### config.mk
export PLATFORM = asap7
export DESIGN_NAME = chorus_lfo
export DESIGN_NICKNAME = d
export VERILOG_FILES = /design/src/rtl/chorus_pkg.sv /design/src/rtl/lfo_tri_shaper.sv /design/src/rtl/chorus_lfo.sv
export SDC_FILE = /design/constraint.sdc
export NUM_CORES = 1
export LEC_CHECK = 0
export BUFFER_PORTS_ARGS = -buffer_cell BUFx2_ASAP7_75t_R
export CAP_MARGIN = 20
export CORE_MARGIN = 0.75
export CORE_UTILIZATION = 60
export CORNER = TC
export CTS_CLUSTER_SIZE = 16
export DETAILED_ROUTE_END_ITERATION = 16
export GPL_ROUTABILITY_DRIVEN = 1
export PLACE_DENSITY = 0.81
export SLEW_MARGIN = 20
export SYNTH_ARGS = -nofsm -noshare
export SYNTH_HDL_FRONTEND = slang
export SYNTH_SLANG_ARGS = --single-unit
### constraint.sdc
# times in ps, capacitances in fF
create_clock -name clk -period 870 [get_ports clk]
set_input_delay 43.5 -clock clk [delete_from_list [all_inputs] [get_ports clk]]
set_output_delay 43.5 -clock clk [all_outputs]
set_load 0.5 [all_outputs]
### src/rtl/chorus_pkg.sv
// Shared definitions for the chorus/flanger delay path (DelayBuffer and
// chorus_lfo). Holds the common widths, the delay-line geometry and the
// legal offset window that follows from it.
package chorus_pkg;

  localparam int PKT_WIDTH   = 16;
  localparam int ADDR_WIDTH  = 14;
  localparam int PHASE_WIDTH = 24;

  // Delay-line geometry: nominal delay and total buffer depth in samples.
  localparam int AVG_DELAY = 441;
  localparam int BUF_DEPTH = 4410;

  // Offset window that keeps the read pointer inside the buffer.
  localparam int MIN_OFFSET = -(AVG_DELAY - 1);
  localparam int MAX_OFFSET = BUF_DEPTH - AVG_DELAY - 1;

  // Width of the bipolar triangle sample produced by the shaper.
  localparam int TRI_W = 12;

  typedef logic        [PKT_WIDTH-1:0]   pkt_t;
  typedef logic signed [ADDR_WIDTH-1:0]  offset_t;
  typedef logic        [PHASE_WIDTH-1:0] phase_t;

endpackage

### src/rtl/lfo_tri_shaper.sv
// Combinational phase-to-waveform mapping for the chorus LFO.
// Takes the top TRI_W+1 bits of the phase accumulator and produces a
// bipolar triangle in the range -2^(TRI_W-1) .. 2^(TRI_W-1)-1.
// Ports:
//   phase_msbs - phase[MSB -: TRI_W+1]; MSB selects rising/falling half
//   bipolar    - signed triangle sample
module lfo_tri_shaper
  import chorus_pkg::*;
(
  input  logic        [TRI_W:0]   phase_msbs,
  output logic signed [TRI_W-1:0] bipolar
);

  logic [TRI_W-1:0] ramp;
  logic [TRI_W-1:0] tri_u;

  always_comb begin
    ramp  = phase_msbs[TRI_W-1:0];
    // Second half of the period runs the ramp backwards: (2^TRI_W-1)-ramp
    // is simply the bitwise inverse.
    tri_u = phase_msbs[TRI_W] ? ~ramp : ramp;
    // Subtracting 2^(TRI_W-1) from an unsigned TRI_W-bit value is the same
    // as flipping its MSB and reading it as two's complement.
    bipolar = $signed({~tri_u[TRI_W-1], tri_u[TRI_W-2:0]});
  end

endmodule

### src/rtl/chorus_lfo.sv
// Chorus LFO: per-sample phase accumulator, triangle shaping, depth scaling
// and saturation into the signed extra-delay offset consumed by DelayBuffer.
// Ports:
//   clk                   - system clock
//   rst_n                 - asynchronous active-low reset
//   sampleTick_i          - one-cycle strobe per audio sample
//   enable_i              - 1 = modulate, 0 = phase cleared and offset forced 0
//   rate_i                - unsigned phase increment per tick
//   depth_i               - unsigned peak excursion in samples
//   extraDelay_reg_o      - registered signed offset, held between updates
//   extraDelayValid_reg_o - one-cycle pulse when extraDelay_reg_o updates
// Tick sampled on clock edge k produces the valid pulse after edge k+3.
module chorus_lfo #(
  parameter int PHASE_WIDTH = chorus_pkg::PHASE_WIDTH,
  parameter int ADDR_WIDTH  = chorus_pkg::ADDR_WIDTH,
  parameter int MIN_OFFSET  = chorus_pkg::MIN_OFFSET,
  parameter int MAX_OFFSET  = chorus_pkg::MAX_OFFSET
) (
  input  logic                         clk,
  input  logic                         rst_n,
  input  logic                         sampleTick_i,
  input  logic                         enable_i,
  input  logic        [PHASE_WIDTH-1:0] rate_i,
  input  logic        [ADDR_WIDTH-1:0]  depth_i,
  output logic signed [ADDR_WIDTH-1:0]  extraDelay_reg_o,
  output logic                         extraDelayValid_reg_o
);

  import chorus_pkg::*;

  // Signed triangle times zero-extended depth; wide enough that the
  // product can never overflow.
  localparam int PROD_W = TRI_W + ADDR_WIDTH + 1;

  logic        [PHASE_WIDTH-1:0] phase;
  logic                          vld_p0, vld_p1, vld_p2;
  logic                          en_p0, en_p1, en_p2;
  logic        [ADDR_WIDTH-1:0]  depth_p0, depth_p1;
  logic signed [TRI_W-1:0]       tri_comb, tri_p1;
  logic signed [PROD_W-1:0]      ofs_p2;

  // Scale the triangle by depth and divide by 2^(TRI_W-1), rounding toward
  // minus infinity, so the result spans -depth .. depth-1.
  function automatic logic signed [PROD_W-1:0] scale_floor(
    input logic signed [TRI_W-1:0]      t,
    input logic        [ADDR_WIDTH-1:0] d
  );
    logic signed [PROD_W-1:0] prod;
    prod = PROD_W'(t) * PROD_W'($signed({1'b0, d}));
    return prod >>> (TRI_W - 1);
  endfunction

  // Saturate into the window the delay line can actually address.
  function automatic logic signed [ADDR_WIDTH-1:0] clamp_ofs(
    input logic signed [PROD_W-1:0] v
  );
    if (v < PROD_W'(MIN_OFFSET))
      return ADDR_WIDTH'(MIN_OFFSET);
    else if (v > PROD_W'(MAX_OFFSET))
      return ADDR_WIDTH'(MAX_OFFSET);
    else
      return v[ADDR_WIDTH-1:0];
  endfunction

  lfo_tri_shaper u_shaper (
    .phase_msbs (phase[PHASE_WIDTH-1 -: TRI_W+1]),
    .bipolar    (tri_comb)
  );

  always_ff @(posedge clk or negedge rst_n) begin
    if (!rst_n) begin
      phase                 <= '0;
      vld_p0                <= 1'b0;
      en_p0                 <= 1'b0;
      depth_p0              <= '0;
      vld_p1                <= 1'b0;
      en_p1                 <= 1'b0;
      depth_p1              <= '0;
      tri_p1                <= '0;
      vld_p2                <= 1'b0;
      en_p2                 <= 1'b0;
      ofs_p2                <= '0;
      extraDelay_reg_o      <= '0;
      extraDelayValid_reg_o <= 1'b0;
    end else begin
      // Stage 0: advance phase and capture controls, on ticks only
      vld_p0 <= sampleTick_i;
      if (sampleTick_i) begin
        phase    <= enable_i ? phase + rate_i : '0;
        en_p0    <= enable_i;
        depth_p0 <= depth_i;
      end

      // Stage 1: triangle from the updated phase
      vld_p1   <= vld_p0;
      en_p1    <= en_p0;
      depth_p1 <= depth_p0;
      tri_p1   <= tri_comb;

      // Stage 2: depth scaling
      vld_p2 <= vld_p1;
      en_p2  <= en_p1;
      ofs_p2 <= scale_floor(tri_p1, depth_p1);

      // Stage 3: saturate, gate by enable, publish
      extraDelayValid_reg_o <= vld_p2;
      if (vld_p2)
        extraDelay_reg_o <= en_p2 ? clamp_ofs(ofs_p2) : '0;
    end
  end

endmodule

=== Yosys cells after proc, flatten, opt, wreduce, memory -nomap -nowiden ===
Index checks and enable logic that the tools add are counted.

* Word-level logic and storage cells: 24
* Output and inout port bits: 15
* Bits in registers: 101
* Input port bits: 42

* $lt $le $gt $ge: 2
* Multiplexer cells: 5
* Multiply operators: 1
* Bitwise logic cells: 2
* Add/sub/neg operators: 1

{| class="wikitable"
|+ Operator list
! cell !! number
|-
| 2-to-1 mux 14 bit || 3
|-
| multiplier 12 x 15 -> 27 bit || 1
|-
| adder 24 bit || 1
|-
| 2-to-1 mux 24 bit || 1
|-
| greater-than comparator 16 x 13 -> 1 bit (second input constant) || 1
|-
| < comparator 16 x 10 -> 1 bit (second input constant) || 1
|-
| 2-to-1 mux 12 bit || 1
|-
| inverter 12 bit || 1
|-
| inverter 1 bit || 1
|}

=== Longest topological paths before layout ===
Gate-level depths: netlist of run 1.

* Depth in word-level cells: 4
* Gate-level depth with buffers: 21
* Gate-level depth less buffers: 19

=== Cells and area by module ===
Synthesis of run 1 repeated with hierarchy kept, for this count alone.

* Cell total of the unflattened synthesis: 1174
* Area, all modules: 149.255 um^2

{| class="wikitable"
|+ Modules (own cells, without submodules)
! module !! seq. area each (um^2) !! area an instance (um^2) !! instances !! cells each
|-
| chorus_lfo || 37.908 || 146.923 || 1 || 1161
|-
| lfo_tri_shaper || 0.000 || 2.333 || 1 || 13
|}

=== Worst setup path before layout of run 1 ===
OpenSTA, ideal clock, no wires.

* Kind: register to register
* Start point: register tri_p1[11]
* End point: register ofs_p2[14]
* Setup time: 24.2 ps
* Arrival: 753.8 ps
* Clock period less this slack: 778.0 ps
* Stages on the path, launching flop included: 22
* Setup slack: 92.0 ps
* Data required time: 845.8 ps
* Cells stage by stage: DFFASRHQNx1 -> INVx1 -> BUFx2 -> AND2x2 -> FAx1 -> INVx1 -> FAx1 -> INVx1 -> FAx1 -> INVx1 -> FAx1 -> INVx1 -> FAx1 -> OR2x2 -> AND2x2 -> OA211x2 -> OR2x2 -> OR3x1 -> AO32x1 -> BUFx3 -> NAND3x1 -> AND5x1

* Word-level cells in the longest chain between the ends: 1

{| class="wikitable"
|+ RTL lines
! item !! RTL line !! source
|-
| from (decl) || chorus_lfo.sv:39 || <nowiki>logic signed [TRI_W-1:0] tri_comb, tri_p1;</nowiki>
|-
| from (signal assigned) || chorus_lfo.sv:98 || <nowiki>tri_p1 <= tri_comb;</nowiki>
|-
| multiplier 12 x 15 -> 27 bit || chorus_lfo.sv:49 || <nowiki>prod = PROD_W'(t) * PROD_W'($signed({1'b0, d}));</nowiki>
|-
| to (signal assigned) || chorus_lfo.sv:103 || <nowiki>ofs_p2 <= scale_floor(tri_p1, depth_p1);</nowiki>
|-
| to (decl) || chorus_lfo.sv:40 || <nowiki>logic signed [PROD_W-1:0] ofs_p2;</nowiki>
|}

Every way passes these cells.
A chain may end at the register's enable or synchronous reset.

=== Worst setup path after layout of run 1 ===
* Start point: register depth_p1[7]
* End point: register ofs_p2[14]

* Word-level cells in the longest chain between the ends: 1

{| class="wikitable"
|+ RTL lines
! item !! RTL line !! source
|-
| from (decl) || chorus_lfo.sv:38 || <nowiki>logic [ADDR_WIDTH-1:0] depth_p0, depth_p1;</nowiki>
|-
| from (signal assigned) || chorus_lfo.sv:97 || <nowiki>depth_p1 <= depth_p0;</nowiki>
|-
| multiplier 12 x 15 -> 27 bit || chorus_lfo.sv:49 ||
|}

Every way passes these cells.

==> impl_metrics.py, run 1 <==
metrics = {
    "clock_tree": {
        "cts_setup_buffers": 0,
        "cts_buffers": 9,
        "cts_resized": 0,
        "clk_pin_slew_ps": 37,
        "cts_tree": "done",
        "cts.sinks": 100,
        "root_buffer": "BUFx4",
        "clock_latency_ps": 72,
        "clockBufferDepth": 2,
        "htree_levels": 3,
    },
    "layout": {
        "fillers": 1267,
        "final_cells": 1484,
        "synthToLayoutAreaGrowth_pct": 9.008,
        "nets": 1521,
        "final_cell_mix": "INVx1 (249), NOR2x1 (146), FAx1 (116)",
        "final_common_cell": "INVx1",
        "final_util": 0.6690,
        "layout-drive-gt1-share": 0.3224,
        "diodes": 0,
    },
    "sta": {
        "fin_skew_ps": 6.972,
        "worst_pin_slew_ps": 171.3,
        "fin_crit_ps": 821.9,
        "finalSetupViolCount": 0,
        "hold_viol_final": 0,
        "max-slew-margin-rel": 0.4646,
        "rsz0062_at_grt": "no",
        "fin_crit_sh": 0.9447,
        "fin_ws_ps": 48.15,
        "final_max_slew_viol_count": 0,
        "clock.fmax_mhz": 1217,
        "tns_ps": 0,
    },
    "critical_path": {
        "path_cells": "NOR2x1, FAx1, FAx1, FAx1, INVx1, FAx1, INVx1, FAx1, OR2x2, MAJx2, OA211x2, OR2x2, OR3x1, AO32x1, NAND3x1, AND5x1",
        "arrival_ps": 874,
        "cp.required_ps": 922,
        "endpoint_kind": "flop",
        "cp-start-kind": "flop",
        "path_class": "flop to flop",
        "rr_worst_depth": 16,
        "crit_family": "adder cells",
        "critical_path_buf_inv_count": 2,
        "crit_cells": 16,
        "cpMaxStageDelayCell": "DFFASRHQNx1",
        "path_common_cell": "FAx1",
        "slowest_delay_ps": 101,
        "critPathMaxFanout": 8,
    },
    "grt": {
        "grt_pass1_wl_mm": 4.230,
        "grt_pass1_vias": 9579,
        "track_usage": 0.1030,
        "gr-total-overflow": 0,
        "grt_max_degree": 53,
    },
    "route": {
        "routed-via-count": 9725,
        "ant_nets": 0,
        "vias_per_cell": 6.553,
        "drt_iter0_markers": 324,
        "wirelength_mm": 2.399,
        "wl_per_cell_um": 1.617,
        "drc": 0,
        "drt_pass1_iterations": 4,
    },
    "floorplanning": {
        "coreArea_um2": 249.5,
        "dieHeight_um": 17.47,
        "std_cell_rows": 58,
        "initial_core_util": 0.6137,
        "die_w_um": 17.47,
        "dieArea_um2": 305.3,
        "io_pins": 57,
    },
    "worst_hold_path": {
        "whs_path_depth": 3,
        "hold_path.class": "input port to flop",
    },
    "run_status": {
        "outcome": "completed",
    },
    "place": {
        "preCtsSetupSlack_ps": 48.43,
        "dpl.cell_count": 1449,
        "hpwlAfterDp_mm": 2.013,
        "portBuffers": 56,
        "gp_congestion": 0.5747,
    },
    "synthesis": {
        "synthFlopType": "DFFASRHQNx1",
        "synth_cell_type_count": 41,
        "avgSynthCellArea_um2": 0.1264,
        "yosysSeqAreaShare": 0.2476,
        "yosysWarnings": 1,
        "ys_seq_elements": 100,
        "async_flop_share": 1.000,
        "synthCells": 1211,
        "synthesis.area_um2": 153.1,
    },
    "flow_run": {
        "cap_violations": 0,
    },
}
-- worst reg2reg max path: stages (launching register included) --
cell and delay, ps:
DFFASRHQNx1 101, NOR2x1 32, FAx1 74, FAx1 83, FAx1 57, INVx1 21
FAx1 43, INVx1 20, FAx1 83, OR2x2 42, MAJx2 33, OA211x2 37
OR2x2 28, OR3x1 36, AO32x1 50, NAND3x1 26, AND5x1 40
-- metal layers --
layer	global-route usage	wire length (um)	vias up	share of wire
M1	-	-	3669	-
M5	0.01446	29	0	0.012
M7	0	0	-	0
M6	0	0	0	0
M2	0.2411	837	5514	0.35
M3	0.2252	1292	506	0.54
M4	0.02002	238	36	0.099
-- state kept, by name (all words and copies together), names as in the netlist --
name,flops
extraDelayValid_reg_o,1
ofs_p2,16
en_p1,1
depth_p1,14
depth_p0,14
en_p2,1
vld_p2,1
phase,24
tri_p1,12
vld_p1,1
extraDelay_reg_o,13
en_p0,1
vld_p0,1
-- Yosys cell counts (10+ instances only) --
library cell  count  area share
AND2x2           54       0.031
AND3x1           15      0.0086
AO21x1           57       0.033
BUFx2            51       0.024
DFFASRHQNx1     100        0.25
FAx1            116        0.15
INVx1           249       0.071
MAJx2            32       0.027
NAND2x1          31       0.018
NOR2x1          146       0.083
OA211x2          16       0.012
OA21x2           36       0.024
OAI21x1          24       0.018
OAI22x1          10      0.0095
OR2x2            58       0.033
OR3x1            25       0.014
XNOR2x2          66       0.069
XOR2x2           48       0.050
-- stage by stage --
| step | cell area [um^2] | hold WS, ps |
|---|---|---|
| CTS | 166.2 | 0.5192 |
| global placement | 162.7 | 47.17 |
| detailed placement | 162.7 | 47.55 |
| finish | 166.9 | 3.441 |
| global route | 166.9 | 0.8403 |
| floorplan | 157.4 | 22.34 |
-- layout make-up --
cell class	count	area, um^2	area share
Multi-Input combinational cell	801	99.64	0.5970
Sequential cell	100	37.91	0.2271
Inverter	250	11.04	0.06613
Timing Repair Buffer	101	7.902	0.04735
Tie cell	100	4.374	0.02621
Tap cell	116	3.383	0.02027
Clock inverter	7	1.735	0.01040
Clock buffer	9	0.9185	0.005504
-- worst paths after layout --
check / startpoint / to / slack [ps]
max: depth_p1[7] / ofs_p2[14] / 48
min: depth_i[13] / depth_p0[13] / 3
max reg2reg: depth_p1[7] / ofs_p2[14] / 48
min reg2reg: vld_p1 / vld_p2 / 43
max in group asynchronous: rst_n / extraDelay_reg_o[0] / 709
min in group asynchronous: rst_n / phase[8] / 14
-- kinds of logic (layout without fill, tap and decap cells) --
family | after synthesis | after routing | synth area share
and+or+nand+nor | 356 | 356 | 0.2094
buffers and inverters | 309 | 367 | 0.1013
AOI/OAI and AO/OA | 180 | 180 | 0.1365
adders and majority gates | 148 | 148 | 0.1821
xor gates and xnor gates | 117 | 117 | 0.1228
DFF | 100 | 100 | 0.2476
other | 1 | 100 | 0.0002857
-- what timing repair did --
item,4_1_cts,5_1_grt
endpoints found under the hold margin,62,6
hold buffers,12,5
endpoints found under the setup margin,0,0
Power of run 1 is left out: the tool's default activity adds up to more than one toggle a clock period on the data nets, which glitch-free logic cannot reach.
==> run 2: changes to the inputs <==
REMOVE_ABC_BUFFERS = 1   (was not set)
==> impl_metrics.py, run 2 (synthesized netlist as in run 1, its figures left out) <==
metrics = {
    "critical_path": {
        "cp-start-kind": "flop",
        "endpoint_kind": "flop",
        "crit_family": "adder cells",
        "path_cells": "NOR2x1, FAx1, FAx1, FAx1, INVx1, FAx1, INVx1, FAx1, OR2x2, MAJx2, OA211x2, OR2x2, OR3x1, AO32x1, NAND3x1, AND5x1",
        "cp.required_ps": 923,
        "critical_path_buf_inv_count": 2,
        "path_class": "flop to flop",
        "slowest_delay_ps": 122,
        "critPathMaxFanout": 12,
        "cpMaxStageDelayCell": "DFFASRHQNx1",
        "arrival_ps": 868,
        "path_common_cell": "FAx1",
    },
    "clock_tree": {
        "cts_resized": 0,
        "clockBufferDepth": 2,
        "cts.sinks": 100,
        "htree_levels": 3,
        "clock_latency_ps": 72,
        "cts_buffers": 9,
        "cts_tree": "done",
        "cts_setup_buffers": 0,
        "clk_pin_slew_ps": 37,
        "root_buffer": "BUFx4",
    },
    "route": {
        "wirelength_mm": 2.510,
        "drc": 0,
        "wl_per_cell_um": 1.697,
        "vias_per_cell": 6.544,
        "drt_pass1_iterations": 4,
        "routed-via-count": 9678,
        "drt_iter0_markers": 261,
        "ant_nets": 0,
    },
    "sta": {
        "tns_ps": 0,
        "fin_crit_ps": 815.2,
        "rsz0062_at_grt": "no",
        "final_max_slew_viol_count": 0,
        "worst_pin_slew_ps": 162.8,
        "clock.fmax_mhz": 1227,
        "hold_viol_final": 0,
        "fin_skew_ps": 7.957,
        "fin_crit_sh": 0.9371,
        "finalSetupViolCount": 0,
        "max-slew-margin-rel": 0.4914,
    },
    "layout": {
        "nets": 1516,
        "multi_input_area_um2": 99.64,
        "synthToLayoutAreaGrowth_pct": 8.656,
        "diodes": 0,
        "final_cell_mix": "INVx1 (248), NOR2x1 (146), FAx1 (116)",
        "fillers": 1246,
        "largestRegisters": "phase: 24 flops, ofs_p2: 16 flops",
        "layout-drive-gt1-share": 0.3206,
        "final_common_cell": "INVx1",
        "regArea_um2": 37.91,
        "largest_register": "phase",
        "largest_reg_flops": 24,
    },
    "grt": {
        "grt_pass1_wl_mm": 4.304,
        "grt_pass1_vias": 9424,
        "track_usage": 0.1061,
        "gr-total-overflow": 0,
        "use_m4": 0.02196,
        "grt.busiest_layer": "M2",
        "grtUsagem2": 0.2384,
        "grt_util_m3": 0.2374,
        "grt_max_degree": 55,
    },
    "floorplanning": {
        "io_pins": 57,
        "dieArea_um2": 305.3,
        "die_w_um": 17.47,
        "dieHeight_um": 17.47,
        "coreArea_um2": 249.5,
        "std_cell_rows": 58,
        "initial_core_util": 0.6137,
    },
    "run_status": {
        "outcome": "completed",
    },
    "place": {
        "gp_congestion": 0.5373,
        "portBuffers": 56,
        "hpwlAfterDp_mm": 2.053,
    },
    "flow_run": {
        "cap_violations": 0,
    },
    "worst_hold_path": {
        "hold_path.class": "input port to flop",
    },
}
run 2: cell types whose count changed in the layout (fill, tap and decap cells not counted), sizes merged:
cell	before	now
BUF	110	105
run 2: metrics by stage:
step	hold WS (ps)	utilization	instance area [um^2]	setup WS [ps]	std cells
2_1_floorplan	22.34	-	153.0	75.44	1251
3_3_place_gp	49.76	0.6512	162.5	69.43	1446
3_5_place_dp	50.24	0.6512	162.5	60.84	1446
4_1_cts	0.1760	0.6639	165.6	53.57	1469
5_1_grt	0.5803	0.6669	166.4	26.77	1479
6_report	6.989	0.6669	166.4	54.75	1479
run 2: repair_timing:
item / CTS / global route
endpoints found under the hold margin: 28 / 10
hold buffers: 7 / 10
endpoints found under the setup margin: 0 / 0
run 2: layout make-up:
type                       instances  share of cell area
clock buffer                       9            0.005521
clock inverter                     7             0.01043
inverter                         250             0.06643
multi-input combinational        801              0.5989
sequential                       100              0.2279
tap                              116             0.02033
tie                              100             0.02629
timing repair buffer              96             0.04417
run 2: final timing paths:
path	startpoint	endpoint	slack, ps	cells past startpoint
setup / recovery	depth_p1[4]	ofs_p2[14]	55	16
hold / removal	depth_i[13]	depth_p0[13]	7	3
setup reg to reg	depth_p1[4]	ofs_p2[14]	55	16
hold reg to reg	vld_p0	vld_p1	42	1
max in group asynchronous	rst_n	tri_p1[7]	714	3
min in group asynchronous	rst_n	vld_p2	9	2
run 2: worst min-delay path: stages:
cell and delay, ps:
BUFx2 15, BUFx2 18, OA21x2 23
run 2: metal layers:
| layer | wire length (um) | vias to the layer above |
|---|---|---|
| M2 | 842 | 5456 |
| M1 | - | 3661 |
| M4 | 244 | 48 |
| M5 | 40 | 0 |
| M3 | 1383 | 513 |
| M7 | 0 | - |
| M6 | 0 | 0 |
Power of run 2 is left out for the same reason.
